**src/rtl/stopwatch_pkg.sv**
```systemverilog
// rtl/stopwatch_pkg.sv - shared state encoding, time record and increment helper
package stopwatch_pkg;

    typedef enum logic [1:0] {
        IDLE  = 2'b00,
        RUN   = 2'b01,
        PAUSE = 2'b10
    } state_t;

    localparam logic [6:0] MS10_MAX = 7'd99;
    localparam logic [5:0] SEC_MAX  = 6'd59;

    typedef struct packed {
        logic [5:0] min;
        logic [5:0] sec;
        logic [6:0] ms_10;
    } time_t;

    localparam int TIME_W = $bits(time_t);

    // Ripple-carry one hundredth; the caller guards the saturation point.
    function automatic time_t time_inc(input time_t t);
        time_t r;
        r = t;
        if (t.ms_10 != MS10_MAX) begin
            r.ms_10 = t.ms_10 + 7'd1;
        end else begin
            r.ms_10 = '0;
            if (t.sec != SEC_MAX) begin
                r.sec = t.sec + 6'd1;
            end else begin
                r.sec = '0;
                r.min = t.min + 6'd1;
            end
        end
        return r;
    endfunction

endpackage

```
**src/rtl/stopwatch_lap_mem.sv**
```systemverilog
// rtl/stopwatch_lap_mem.sv - lap record array with write pointer and valid count
module stopwatch_lap_mem
    import stopwatch_pkg::*;
#(
    parameter int LAP_DEPTH = 8,
    localparam int AW = $clog2(LAP_DEPTH)
) (
    input  logic              clk,
    input  logic              rst,
    input  logic              wr_en_i,
    input  logic              clr_i,
    input  logic [TIME_W-1:0] wr_data_i,
    input  logic [AW-1:0]     rd_idx_i,
    output logic [TIME_W-1:0] rd_data_o,
    output logic [AW:0]       count_o,
    output logic              full_o
);

    logic [TIME_W-1:0] mem_q [LAP_DEPTH];
    logic [AW:0]       count_q, count_d;
    logic [AW-1:0]     wr_ptr_q, wr_ptr_d;
    logic              do_write;

    assign full_o   = (count_q == (AW+1)'(LAP_DEPTH));
    assign do_write = wr_en_i && !full_o && !clr_i && !rst;

    always_comb begin
        count_d  = count_q;
        wr_ptr_d = wr_ptr_q;
        if (clr_i) begin
            count_d  = '0;
            wr_ptr_d = '0;
        end else if (do_write) begin
            count_d  = count_q + 1'b1;
            wr_ptr_d = wr_ptr_q + 1'b1;
        end
    end

    always_ff @(posedge clk) begin
        if (rst) begin
            count_q  <= '0;
            wr_ptr_q <= '0;
        end else begin
            count_q  <= count_d;
            wr_ptr_q <= wr_ptr_d;
        end
    end

    // Record contents survive reset; only the count decides validity.
    always_ff @(posedge clk) begin
        if (do_write) begin
            mem_q[wr_ptr_q] <= wr_data_i;
        end
    end

    assign rd_data_o = mem_q[rd_idx_i];
    assign count_o   = count_q;

endmodule

```
**src/rtl/stopwatch_lap_ctrl.sv**
```systemverilog
// rtl/stopwatch_lap_ctrl.sv - run/pause FSM, tick prescaler, min:sec:10ms counter and display mux
module stopwatch_lap_ctrl
    import stopwatch_pkg::*;
#(
    parameter int TICK_DIV  = 500000,
    parameter int LAP_DEPTH = 8,
    parameter int MIN_MAX   = 59,
    localparam int AW = $clog2(LAP_DEPTH),
    localparam int PW = $clog2(TICK_DIV)
) (
    input  logic          clk,
    input  logic          rst,
    input  logic          start_stop,
    input  logic          lap,
    input  logic          view_lap,
    input  logic [AW-1:0] lap_idx,
    output logic [5:0]    min_o,
    output logic [5:0]    sec_o,
    output logic [6:0]    ms_10_o,
    output logic          running,
    output logic [AW:0]   lap_count,
    output logic          lap_full,
    output logic          overflow
);

    state_t            state_q;
    logic [PW-1:0]     presc_q;
    time_t             time_q;
    logic              overflow_q;
    logic [TIME_W-1:0] disp_q, disp_d;

    logic              lp, tick, at_max;
    logic              lap_wr, lap_clr, show_lap;
    logic [TIME_W-1:0] lap_rd;
    logic [AW:0]       lap_cnt;

    // start_stop has priority over a coincident lap press.
    assign lp     = lap && !start_stop;
    assign tick   = (state_q == RUN) && (presc_q == PW'(TICK_DIV - 1));
    assign at_max = (time_q.min == 6'(MIN_MAX)) && (time_q.sec == SEC_MAX)
                    && (time_q.ms_10 == MS10_MAX);

    assign lap_wr  = lp && (state_q == RUN);
    assign lap_clr = lp && (state_q != RUN);

    stopwatch_lap_mem #(
        .LAP_DEPTH (LAP_DEPTH)
    ) u_lap_mem (
        .clk       (clk),
        .rst       (rst),
        .wr_en_i   (lap_wr),
        .clr_i     (lap_clr),
        .wr_data_i (time_q),
        .rd_idx_i  (lap_idx),
        .rd_data_o (lap_rd),
        .count_o   (lap_cnt),
        .full_o    (lap_full)
    );

    assign show_lap = view_lap && ({1'b0, lap_idx} < lap_cnt);

    always_comb begin
        disp_d = time_q;
        if (show_lap) begin
            disp_d = lap_rd;
        end
    end

    always_ff @(posedge clk) begin
        if (rst) begin
            state_q    <= IDLE;
            presc_q    <= '0;
            time_q     <= '0;
            overflow_q <= 1'b0;
            disp_q     <= '0;
        end else begin
            disp_q <= disp_d;
            unique case (state_q)
                IDLE: begin
                    if (start_stop) begin
                        state_q <= RUN;
                    end else if (lp) begin
                        overflow_q <= 1'b0;
                    end
                end
                RUN: begin
                    presc_q <= tick ? '0 : presc_q + 1'b1;
                    if (tick) begin
                        if (at_max) begin
                            overflow_q <= 1'b1;
                            state_q    <= PAUSE;
                        end else begin
                            time_q <= time_inc(time_q);
                        end
                    end
                    if (start_stop) begin
                        state_q <= PAUSE;
                    end
                end
                PAUSE: begin
                    // After saturation only a clear leaves PAUSE.
                    if (start_stop && !overflow_q) begin
                        state_q <= RUN;
                    end else if (lp) begin
                        state_q    <= IDLE;
                        presc_q    <= '0;
                        time_q     <= '0;
                        overflow_q <= 1'b0;
                    end
                end
                default: state_q <= IDLE;
            endcase
        end
    end

    assign {min_o, sec_o, ms_10_o} = disp_q;
    assign running   = (state_q == RUN);
    assign lap_count = lap_cnt;
    assign overflow  = overflow_q;

endmodule

```
**config.mk**
```make
export PLATFORM = asap7
export DESIGN_NAME = stopwatch_lap_ctrl
export DESIGN_NICKNAME = d
export VERILOG_FILES = /design/src/rtl/stopwatch_pkg.sv /design/src/rtl/stopwatch_lap_mem.sv /design/src/rtl/stopwatch_lap_ctrl.sv
export SDC_FILE = /design/constraint.sdc
export NUM_CORES = 1
export LEC_CHECK = 0
export ABC_AREA = 1
export BUFFER_PORTS_ARGS = -buffer_cell BUFx2_ASAP7_75t_R
export CORE_MARGIN = 2
export CORE_UTILIZATION = 40
export CORNER = WC
export CTS_CLUSTER_SIZE = 10
export DETAILED_ROUTE_END_ITERATION = 8
export MAX_ROUTING_LAYER = M5
export PLACE_DENSITY = 0.55
export SETUP_SLACK_MARGIN = 5.0
export SLEW_MARGIN = 10
export SYNTH_ARGS = -nofsm -noshare
export SYNTH_HDL_FRONTEND = slang
export SYNTH_HIERARCHICAL = 1
export SYNTH_MINIMUM_KEEP_SIZE = 0
export SYNTH_SLANG_ARGS = --single-unit
```
**constraint.sdc**
```tcl
# times in ps, capacitances in fF
create_clock -name clk -period 634 [get_ports clk]
set_input_delay 63.4 -clock clk [delete_from_list [all_inputs] [get_ports clk]]
set_output_delay 63.4 -clock clk [all_outputs]
set_load 3 [all_outputs]
```
==> impl_results.md, run 1 <==
- Status: complete, no violations
- Fin. Hold Viols: 0
- Tcrit/Tclk final: around 86%
- Row count: 85
- Detailed router's first-iteration violation count: 170
- Most frequent cells in the layout: OAI21x1 (238), INVx1 (236), DFFHQNx1 (219)
- R2R cell count: 10
- WL M2: 1940 um
- Seq pwr share: about 43%
- WL per Instance: 2.50 um
- Worst-path clk slew: 17 ps
- Die H: between 20 and 30 um
- Share of cells above drive strength 1: about a fifth
- Pin count of the biggest net entering global routing: 66
- Uppermost layer routed: M5
- Post-synth net total: about 1.6k
- Setup Fix Bufs, Post-CTS: 0
- TNS Setup: 0 ps
- DP Cell Count: approximately 1.8k
- Vias: 13.0k
- Final Critical Period: 546 ps
- I/O Buffers: 33
- Final non-filler cell total: approximately 1.8k
- Area after DPL: approximately 210 sq um
- Pwr per Cell Area: 3510 nW/um^2
- Switching Share: 27.5%
- Max Cap Violations: 0
- Area Overhead vs Synth: 3.36%
- Clk buf depth: 3
- Finished layout cell area: approximately 220 sq um
- Pint: 0.563 mW
- Crit start category: flip-flop
- Setup Skew: between 10 and 15 ps
- Gate Count Post-Synth: approximately 1.6k
- Total Wirelength: between 4000 and 5000 um
- Congestion Overflow GR: 0
- DRC violations left: 0
- Hold buffers post-CTS: 1
- Ant. Diodes: 0
- Pwr Total: about 0.78 mW
- Vias in the first global route: 12.4k
- CTS tree: done
- Fillers: around 2.7k
- Root Buffer: BUFx8
- Initial Util: 40.6%
- Syn Area/Cell: 0.131 sq um
- H-tree depth: 1
- WL M4: between 150 and 200 um
- Critical path class: flip-flop to flip-flop
- Worst Hold Depth: 5
- Final setup fails: 0
- Measured slew at the worst slew-check pin: around 260 ps
- Wire length on M3: about 2300 um
- Synth Register Bits: approximately 220
- RePlAce Congestion: ~0.59
- Slew margin rel.: around a fifth
- Layout Nets: 1636
- I/O pins: 34
- First-pass GRT wire length: just under 7000 um
- Asr flop ratio synth: 0%
- Commonest non-fill, non-tap cell in the layout: OAI21x1
- CP max FO: 23
- Post-CTS resize count: 0
- Die area: roughly 740 sq um
- Post-Syn Area: around 220 sq um
- Num CTS Buffers: 25
- Critical path data required time: ~730 ps
- P_leak: roughly 2500 nW
- Top FF cell, synth: DFFHQNx1
- Yosys warns: 33
- Core Util, Final: between 40% and 50%
- Post-synthesis cell type count: 35
- Part of the Yosys area used for sequential elements: about 30%
- Antenna Nets Post-Route: 0
- DP HPWL: around 2900 um
- Vias per inst: just over 7
- Fmax: 1.83 GHz
- Worst VDD drop: around 1700 uV
- CTS sink cnt: about 220
- CP endpoint kind: flip-flop
- Min-Delay Path Class: input port to flip-flop
- Tot GR Track Use: a little under a tenth
- RSZ-0062 raised after global routing: no
- NetSw: ~0.21 mW
- Die W: about 27 um
- DR pass1 iterations: 4
- Clock power share: between 40% and 50%
- Clock latency on the worst-skew pair: approximately 130 ps
- Gate power share: 14.8%
- Core Area: around 530 sq um
- Final Max Slew Viols: 0
- Crit path DAT: ~650 ps
==> cell usage after synthesis (7+ instances only) <==
master / instances / area, sq um
INVx1: 240 / 10.5
OAI21x1: 238 / 27.8
DFFHQNx1: 219 / 63.9
NAND2x1: 198 / 17.3
NAND3x1: 157 / 25.2
AOI21x1: 135 / 15.7
BUFx2: 63 / 4.59
NOR2x1: 56 / 4.90
NAND2x2: 48 / 7.00
OA21x2: 47 / 4.80
NAND3x2: 39 / 11.4
BUFx3: 32 / 2.80
AND3x1: 29 / 2.54
AND2x2: 20 / 1.75
AOI22x1: 20 / 2.92
INVx2: 19 / 1.11
AO21x1: 15 / 1.31
BUFx6f: 13 / 1.90
BUFx12f: 10 / 2.62
XOR2x2: 9 / 1.44
NOR2x2: 7 / 1.02
==> worst max-delay path, cell delays in order, from the launching register on <==
cell	delay, ps
DFFHQNx1	110
NOR2x2	49
NOR2x1	31
NOR2x1	35
NAND2x1	46
INVx1	32
NAND2x2	41
BUFx6f	45
BUFx6f	53
OAI21x1	31
NAND2x2	27
==> final cells by class <==
class | instances | area, sq um | area share, %
flip-flops and latches | 219 | 63.9 | 28.7
well taps | 170 | 4.96 | 2.23
clock buffers | 26 | 7.65 | 3.44
inverters | 264 | 12.1 | 5.42
multi-input cells | 1031 | 127 | 56.9
repair buffers | 87 | 7.45 | 3.35
==> final timing paths <==
check	startpoint	to	slack [ps]
max reg2reg	state_q[0]	u_lap_mem/mem_q[6][9]	88
max	state_q[0]	u_lap_mem/mem_q[6][9]	88
min	start_stop	state_q[0]	22
min reg2reg	presc_q[1]	presc_q[1]	88
==> logic make-up after synthesis <==
group | count (synthesis) | synth area share, %
AO/OA/AOI/OAI | 461 | 24.8
XOR/XNOR | 9 | 0.670
buffers and inverters | 390 | 11.6
flip-flops | 219 | 29.6
AND/OR/NAND/NOR | 561 | 33.3
==> routing by layer <==
metal,GRT usage [%],vias up
M4,0.972,58
M2,17.3,7444
M1,-,5187
M3,15.9,325
M6,-,0
M7,-,-
M5,1.09,0
==> power groups by stage <==
| stage | Sequential, mW | Clock [mW] | Combinational (mW) |
|---|---|---|---|
| 2_1_floorplan | 0.346 | 0 | 0.105 |
| 3_3_place_gp | 0.346 | 0 | 0.116 |
| 3_5_place_dp | 0.346 | 0 | 0.116 |
| 4_1_cts | 0.337 | 0.332 | 0.116 |
| 5_1_grt | 0.337 | 0.344 | 0.121 |
| 6_report | 0.337 | 0.328 | 0.115 |
==> flip-flops by register name (all words and copies together), names as in the netlist <==
signal and cells:
presc_q 19, state_q 2, u_lap_mem/wr_ptr_q 3, time_q 19, disp_q 19, u_lap_mem/count_o 4
u_lap_mem/mem_q 152, overflow 1
==> per-stage QoR <==
stage,worst slack [ps],hold WS (ps)
floorplan,109,84.1
global placement,93.9,87.3
detailed placement,91.5,87.5
CTS,91.7,17.6
global route,71.6,17.9
finish,87.6,22.4
(Power assumes the default switching activity.)
==> inputs of run 2 (changes only) <==
Settings changed: CTS_BUF_LIST from default to BUFx16f_ASAP7_75t_R, RECOVER_POWER from default to 25.
==> run 2 against run 1 <==
  * Wire length increased by 0.16%
  * Worst setup slack worse by 21 ps
  * Register-to-register slack worse by 21 ps
  * Global-route usage is essentially flat
  * First-iteration DRC count shrank 6.5%
  * Die area stayed put
  * Largest power group is now clock
  * Highest routed layer unchanged
==> impl_results.md, run 2 (synthesized netlist as in run 1, its figures left out) <==
- Row count: 85
- RePlAce Congestion: 0.593
- WL M4: roughly 180 um
- Fillers: about 2.7k
- Tot GR Track Use: under 10%
- Crit start category: flip-flop
- DP Cell Count: 1770
- Antenna Nets Post-Route: 0
- Total Wirelength: around 4500 um
- FF/Latch Area: 63.9 sq um
- Fin. Hold Viols: 0
- Critical path class: flip-flop to flip-flop
- Pwr Total: roughly 0.8 mW
- DR pass1 iterations: 4
- Hold_ws: around 30 ps
- Most frequent CP cell: NOR2x1
- CTS tree: done
- Switching Share: between 20% and 30%
- CP max FO: 16
- CP endpoint kind: flip-flop
- Gate power share: between 10% and 20%
- RSZ-0062 raised after global routing: no
- Pin count of the biggest net entering global routing: between 60 and 70
- Final Max Slew Viols: 0
- Die H: 27.2 um
- Area Overhead vs Synth: 3.31%
- Die area: ~740 sq um
- Slew margin rel.: 19.1%
- Status: complete, no violations
- Hold buffers post-CTS: 0
- I/O Buffers: 33
- Share of cells above drive strength 1: a little under a fifth
- Area occupied by multi-input gates: 126 sq um
- Largest register by flop count: u_lap_mem/mem_q
- Vias in the first global route: between 10k and 15k
- M3 usage: around 16%
- Worst VDD drop: a little under 2000 uV
- First-pass GRT wire length: approximately 7000 um
- H-tree depth: 1
- Max FFs per register: between 150 and 200
- Pre-CTS WS: 91.5 ps
- M2 Usage GRT: between 10% and 20%
- Measured slew at the worst slew-check pin: around 260 ps
- Worst-path clk slew: approximately 15 ps
- WL M2: approximately 1900 um
- Final Critical Period: 567 ps
- Root Buffer: BUFx16f
- P_leak: roughly 2500 nW
- Num CTS Buffers: 25
- Critical path data required time: just over 700 ps
- Crit-path cells: NOR2x1 -> NOR2x1 -> NOR2x1 -> NAND2x1 -> NOR2x1 -> BUFx2 -> NAND3x1 -> NAND2x2
- Ant. Diodes: 0
- CTS sink cnt: around 220
- Slowest CP cell: BUFx2
- Fmax: 1.76 GHz
- Final setup fails: 0
- Max Cap Violations: 0
- Finished layout cell area: ~220 sq um
- Congestion Overflow GR: 0
- Setup Skew: ~9.1 ps
- Worst setup margin: around 67 ps
- DP HPWL: ~2900 um
- Clk buf depth: 3
- Slowest stage delay, CP: ~130 ps
- Pwr per Cell Area: between 3000 and 4000 nW/um^2
- Commonest non-fill, non-tap cell in the layout: INVx1
- Most frequent cells in the layout: INVx1 (241), OAI21x1 (238), DFFHQNx1 (219)
- Vias: 13.1k
- Tcrit/Tclk final: 89.4%
- Core Area: around 530 sq um
- CP top delay family: simple AND/OR/NAND/NOR gates
- M4 Usage GRT: less than 1%
- Pint: 0.574 mW
- WL per Instance: 2.50 um
- GRT busiest layer: M2
- Min-Delay Path Class: input port to flip-flop
- Final non-filler cell total: around 1.8k
- Clock latency on the worst-skew pair: about 100 ps
- Post-CTS resize count: 0
- Bufs and invs on worst path: 1
- Layout Nets: roughly 1.6k
- Crit path DAT: 645 ps
- Clock power share: a little over two fifths
- Seq pwr share: 42.7%
- DRC violations left: 0
- Wire length on M3: approximately 2300 um
- I/O pins: 34
- Initial Util: 40.6%
- Vias per inst: roughly 7.3
- Setup Fix Bufs, Post-CTS: 0
- Detailed router's first-iteration violation count: 159
- NetSw: 0.215 mW
- Core Util, Final: about two fifths
- Die W: between 20 and 30 um
- TNS Setup: 0 ps
- Area after DPL: 215 sq um
run 2: path summary, 6_finish.rpt:
path / cells after the start / slack [ps] / from / endpoint
max reg2reg: 8 / 67 / state_q[0] / u_lap_mem/mem_q[0][1]
min: 4 / 29 / start_stop / state_q[0]
min reg2reg: 1 / 88 / presc_q[1] / presc_q[1]
max: 8 / 67 / state_q[0] / u_lap_mem/mem_q[0][1]
run 2: power groups by stage:
stage          registers [mW]  clock network, mW  logic [mW]
3_5_place_dp            0.346                  0       0.116
2_1_floorplan           0.346                  0       0.105
6_report                0.338              0.340       0.114
3_3_place_gp            0.346                  0       0.116
4_1_cts                 0.338              0.344       0.116
5_1_grt                 0.338              0.356       0.120
run 2: final cells by class:
type | count | area share, %
timing repair buffer | 86 | 3.31
clock inverter | 1 | 0.0197
multi-input combinational | 1031 | 56.8
clock buffer | 25 | 3.60
tap | 170 | 2.23
inverter | 264 | 5.39
sequential | 219 | 28.7
run 2: worst min-delay path: stages:
cell and delay [ps]:
BUFx2 28, NOR2x1 21, AOI21x1 21, AOI21x1 15
run 2: per-layer routing:
metal	vias to the layer above	part of all wire, %
M1	5186	-
M2	7497	43
M3	333	51
M4	59	3.9
M5	0	1.7
M6	0	0
M7	-	0
==> inputs of run 3 (changes only) <==
Settings changed: CORE_MARGIN 2 to default, RECOVER_POWER 25 to 50.
Clock period 634 ps to 550 ps, I/O delays scaled along.
==> run 3 against run 2 <==
  * Maximum frequency is 10% higher
  * First-iteration DRC count up 6.3%
  * Sequential power grew 15%
  * Clock-buffer cell count unchanged
  * Critical endpoint is now u_lap_mem/mem_q[6][8]
  * Clock power up 16%
  * Largest power group unchanged
  * Global-route usage up 1.7 points
==> impl_results.md, run 3 (synthesized netlist as in run 1, its figures left out) <==
- Critical path class: flip-flop to flip-flop
- DRC violations left: 0
- Most frequent cells in the layout: INVx1 (241), OAI21x1 (238), DFFHQNx1 (219)
- P_leak: 2540 nW
- Max Cap Violations: 0
- Final Max Slew Viols: 0
- Largest register by flop count: u_lap_mem/mem_q
- Commonest non-fill, non-tap cell in the layout: INVx1
- RePlAce Congestion: 0.591
- Root Buffer: BUFx16f
- CP max FO: 29
- Worst VDD drop: between 2000 and 3000 uV
- DR pass1 iterations: 4
- Fmax: ~1.9 GHz
- TNS Setup: 0 ps
- Setup Fix Bufs, Post-CTS: 0
- I/O pins: 34
- Hold buffers post-CTS: 0
- Measured slew at the worst slew-check pin: ~250 ps
- Detailed router's first-iteration violation count: between 150 and 200
- Post-CTS resize count: 0
- CTS sink cnt: 219
- Layout Nets: roughly 1.7k
- Tcrit/Tclk final: just over 90%
- Die H: approximately 25 um
- RSZ-0062 raised after global routing: no
- Ant. Diodes: 0
- I/O Buffers: 33
- Final non-filler cell total: roughly 1.8k
- Setup Skew: ~11 ps
- Worst-path clk slew: roughly 15 ps
- Initial Util: 40.5%
- Hold_ws: 12.9 ps
- WL per Instance: 2.50 um
- Clk buf depth: 3
- Critical path data required time: about 630 ps
- Antenna Nets Post-Route: 0
- DP Cell Count: between 1.5k and 2k
- Area after DPL: between 200 and 250 sq um
- Worst setup margin: between 30 and 40 ps
- Pin count of the biggest net entering global routing: 43
- First-pass GRT wire length: between 7000 and 8000 um
- CP endpoint kind: flip-flop
- Tot GR Track Use: between 10% and 20%
- Congestion Overflow GR: 0
- Min-Delay Path Class: input port to flip-flop
- Row count: 85
- Fin. Hold Viols: 0
- Crit start category: flip-flop
- DP HPWL: roughly 3000 um
- Finished layout cell area: 225 sq um
- Final setup fails: 0
- Max FFs per register: 152
- Vias in the first global route: ~12k
- Final Critical Period: between 500 and 600 ps
- CTS tree: done
- Area Overhead vs Synth: 4.43%
- Pre-CTS WS: around 40 ps
- Share of cells above drive strength 1: roughly a fifth
- Die area: between 600 and 700 sq um
- Num CTS Buffers: 25
- Die W: 25.2 um
- Fillers: approximately 2.6k
- Crit path DAT: roughly 600 ps
- Vias per inst: between 7 and 8
- Pwr per Cell Area: ~4100 nW/um^2
- Core Area: 532 sq um
- Slew margin rel.: between 20 and 25%
- Vias: ~13k
- Total Wirelength: 4560 um
- Clock latency on the worst-skew pair: around 100 ps
- Status: complete, no violations
- H-tree depth: 1
==> run 3: cell count changes in the layout (fill, tap and decap cells not counted), sizes merged <==
cell,before,now
INV,265,266
BUF,111,135
==> run 3: worst max-delay path: stages, from the launching register on <==
cell and delay [ps]:
DFFHQNx1 84, INVx2 26, NOR2x2 29, NOR2x1 29
NOR2x1 28, NAND2x1 47, INVx1 35, NAND2x2 58
BUFx6f 71, OAI21x1 34, NAND2x2 28
==> run 3: path summary, 6_finish.rpt <==
check,from,end,slack (ps),cells after the start
worst max-delay path,state_q[1],u_lap_mem/mem_q[6][8],37,10
worst min-delay path,rst,presc_q[17],13,3
worst max register to register,state_q[1],u_lap_mem/mem_q[6][8],37,10
worst min register to register,presc_q[1],presc_q[1],87,1
==> run 3: stage by stage <==
step | utilization, % | power [mW]
floorplan | - | 0.519
global placement | 40.8 | 0.535
detailed placement | 40.8 | 0.535
CTS | 42.4 | 0.926
global route | 42.3 | 0.945
finish | 42.3 | 0.919
==> run 3: routing by layer <==
metal  share of wire (%)  wire length, um  vias up  global-route usage, %
M1                     -                -     5236                      -
M2                    43             1960     7467                   21.1
M3                    51             2310      377                   18.4
M4                   5.0              228       67                   1.20
M5                   1.4               62        0                   1.15
M6                     0                0        0                      -
M7                     0                0        -                      -
==> run 3: report_power, final <==
part	leakage (nW)	internal, mW	total (mW)	switching, mW
logic	1810	0.0365	0.134	0.0961
clock network	180	0.243	0.396	0.152
registers	550	0.385	0.389	0.00346
total	2540	0.665	0.919	0.252
==> run 3: cell type report <==
cell class              count  area, sq um  share of cell area, %
inverters                 264         12.0                   5.33
multi-input cells        1031          127                   56.2
flip-flops and latches    219         63.9                   28.4
repair buffers            110         9.46                   4.21
clock buffers              25         8.02                   3.56
clock inverters             2        0.190                 0.0842
well taps                 170         4.96                   2.20
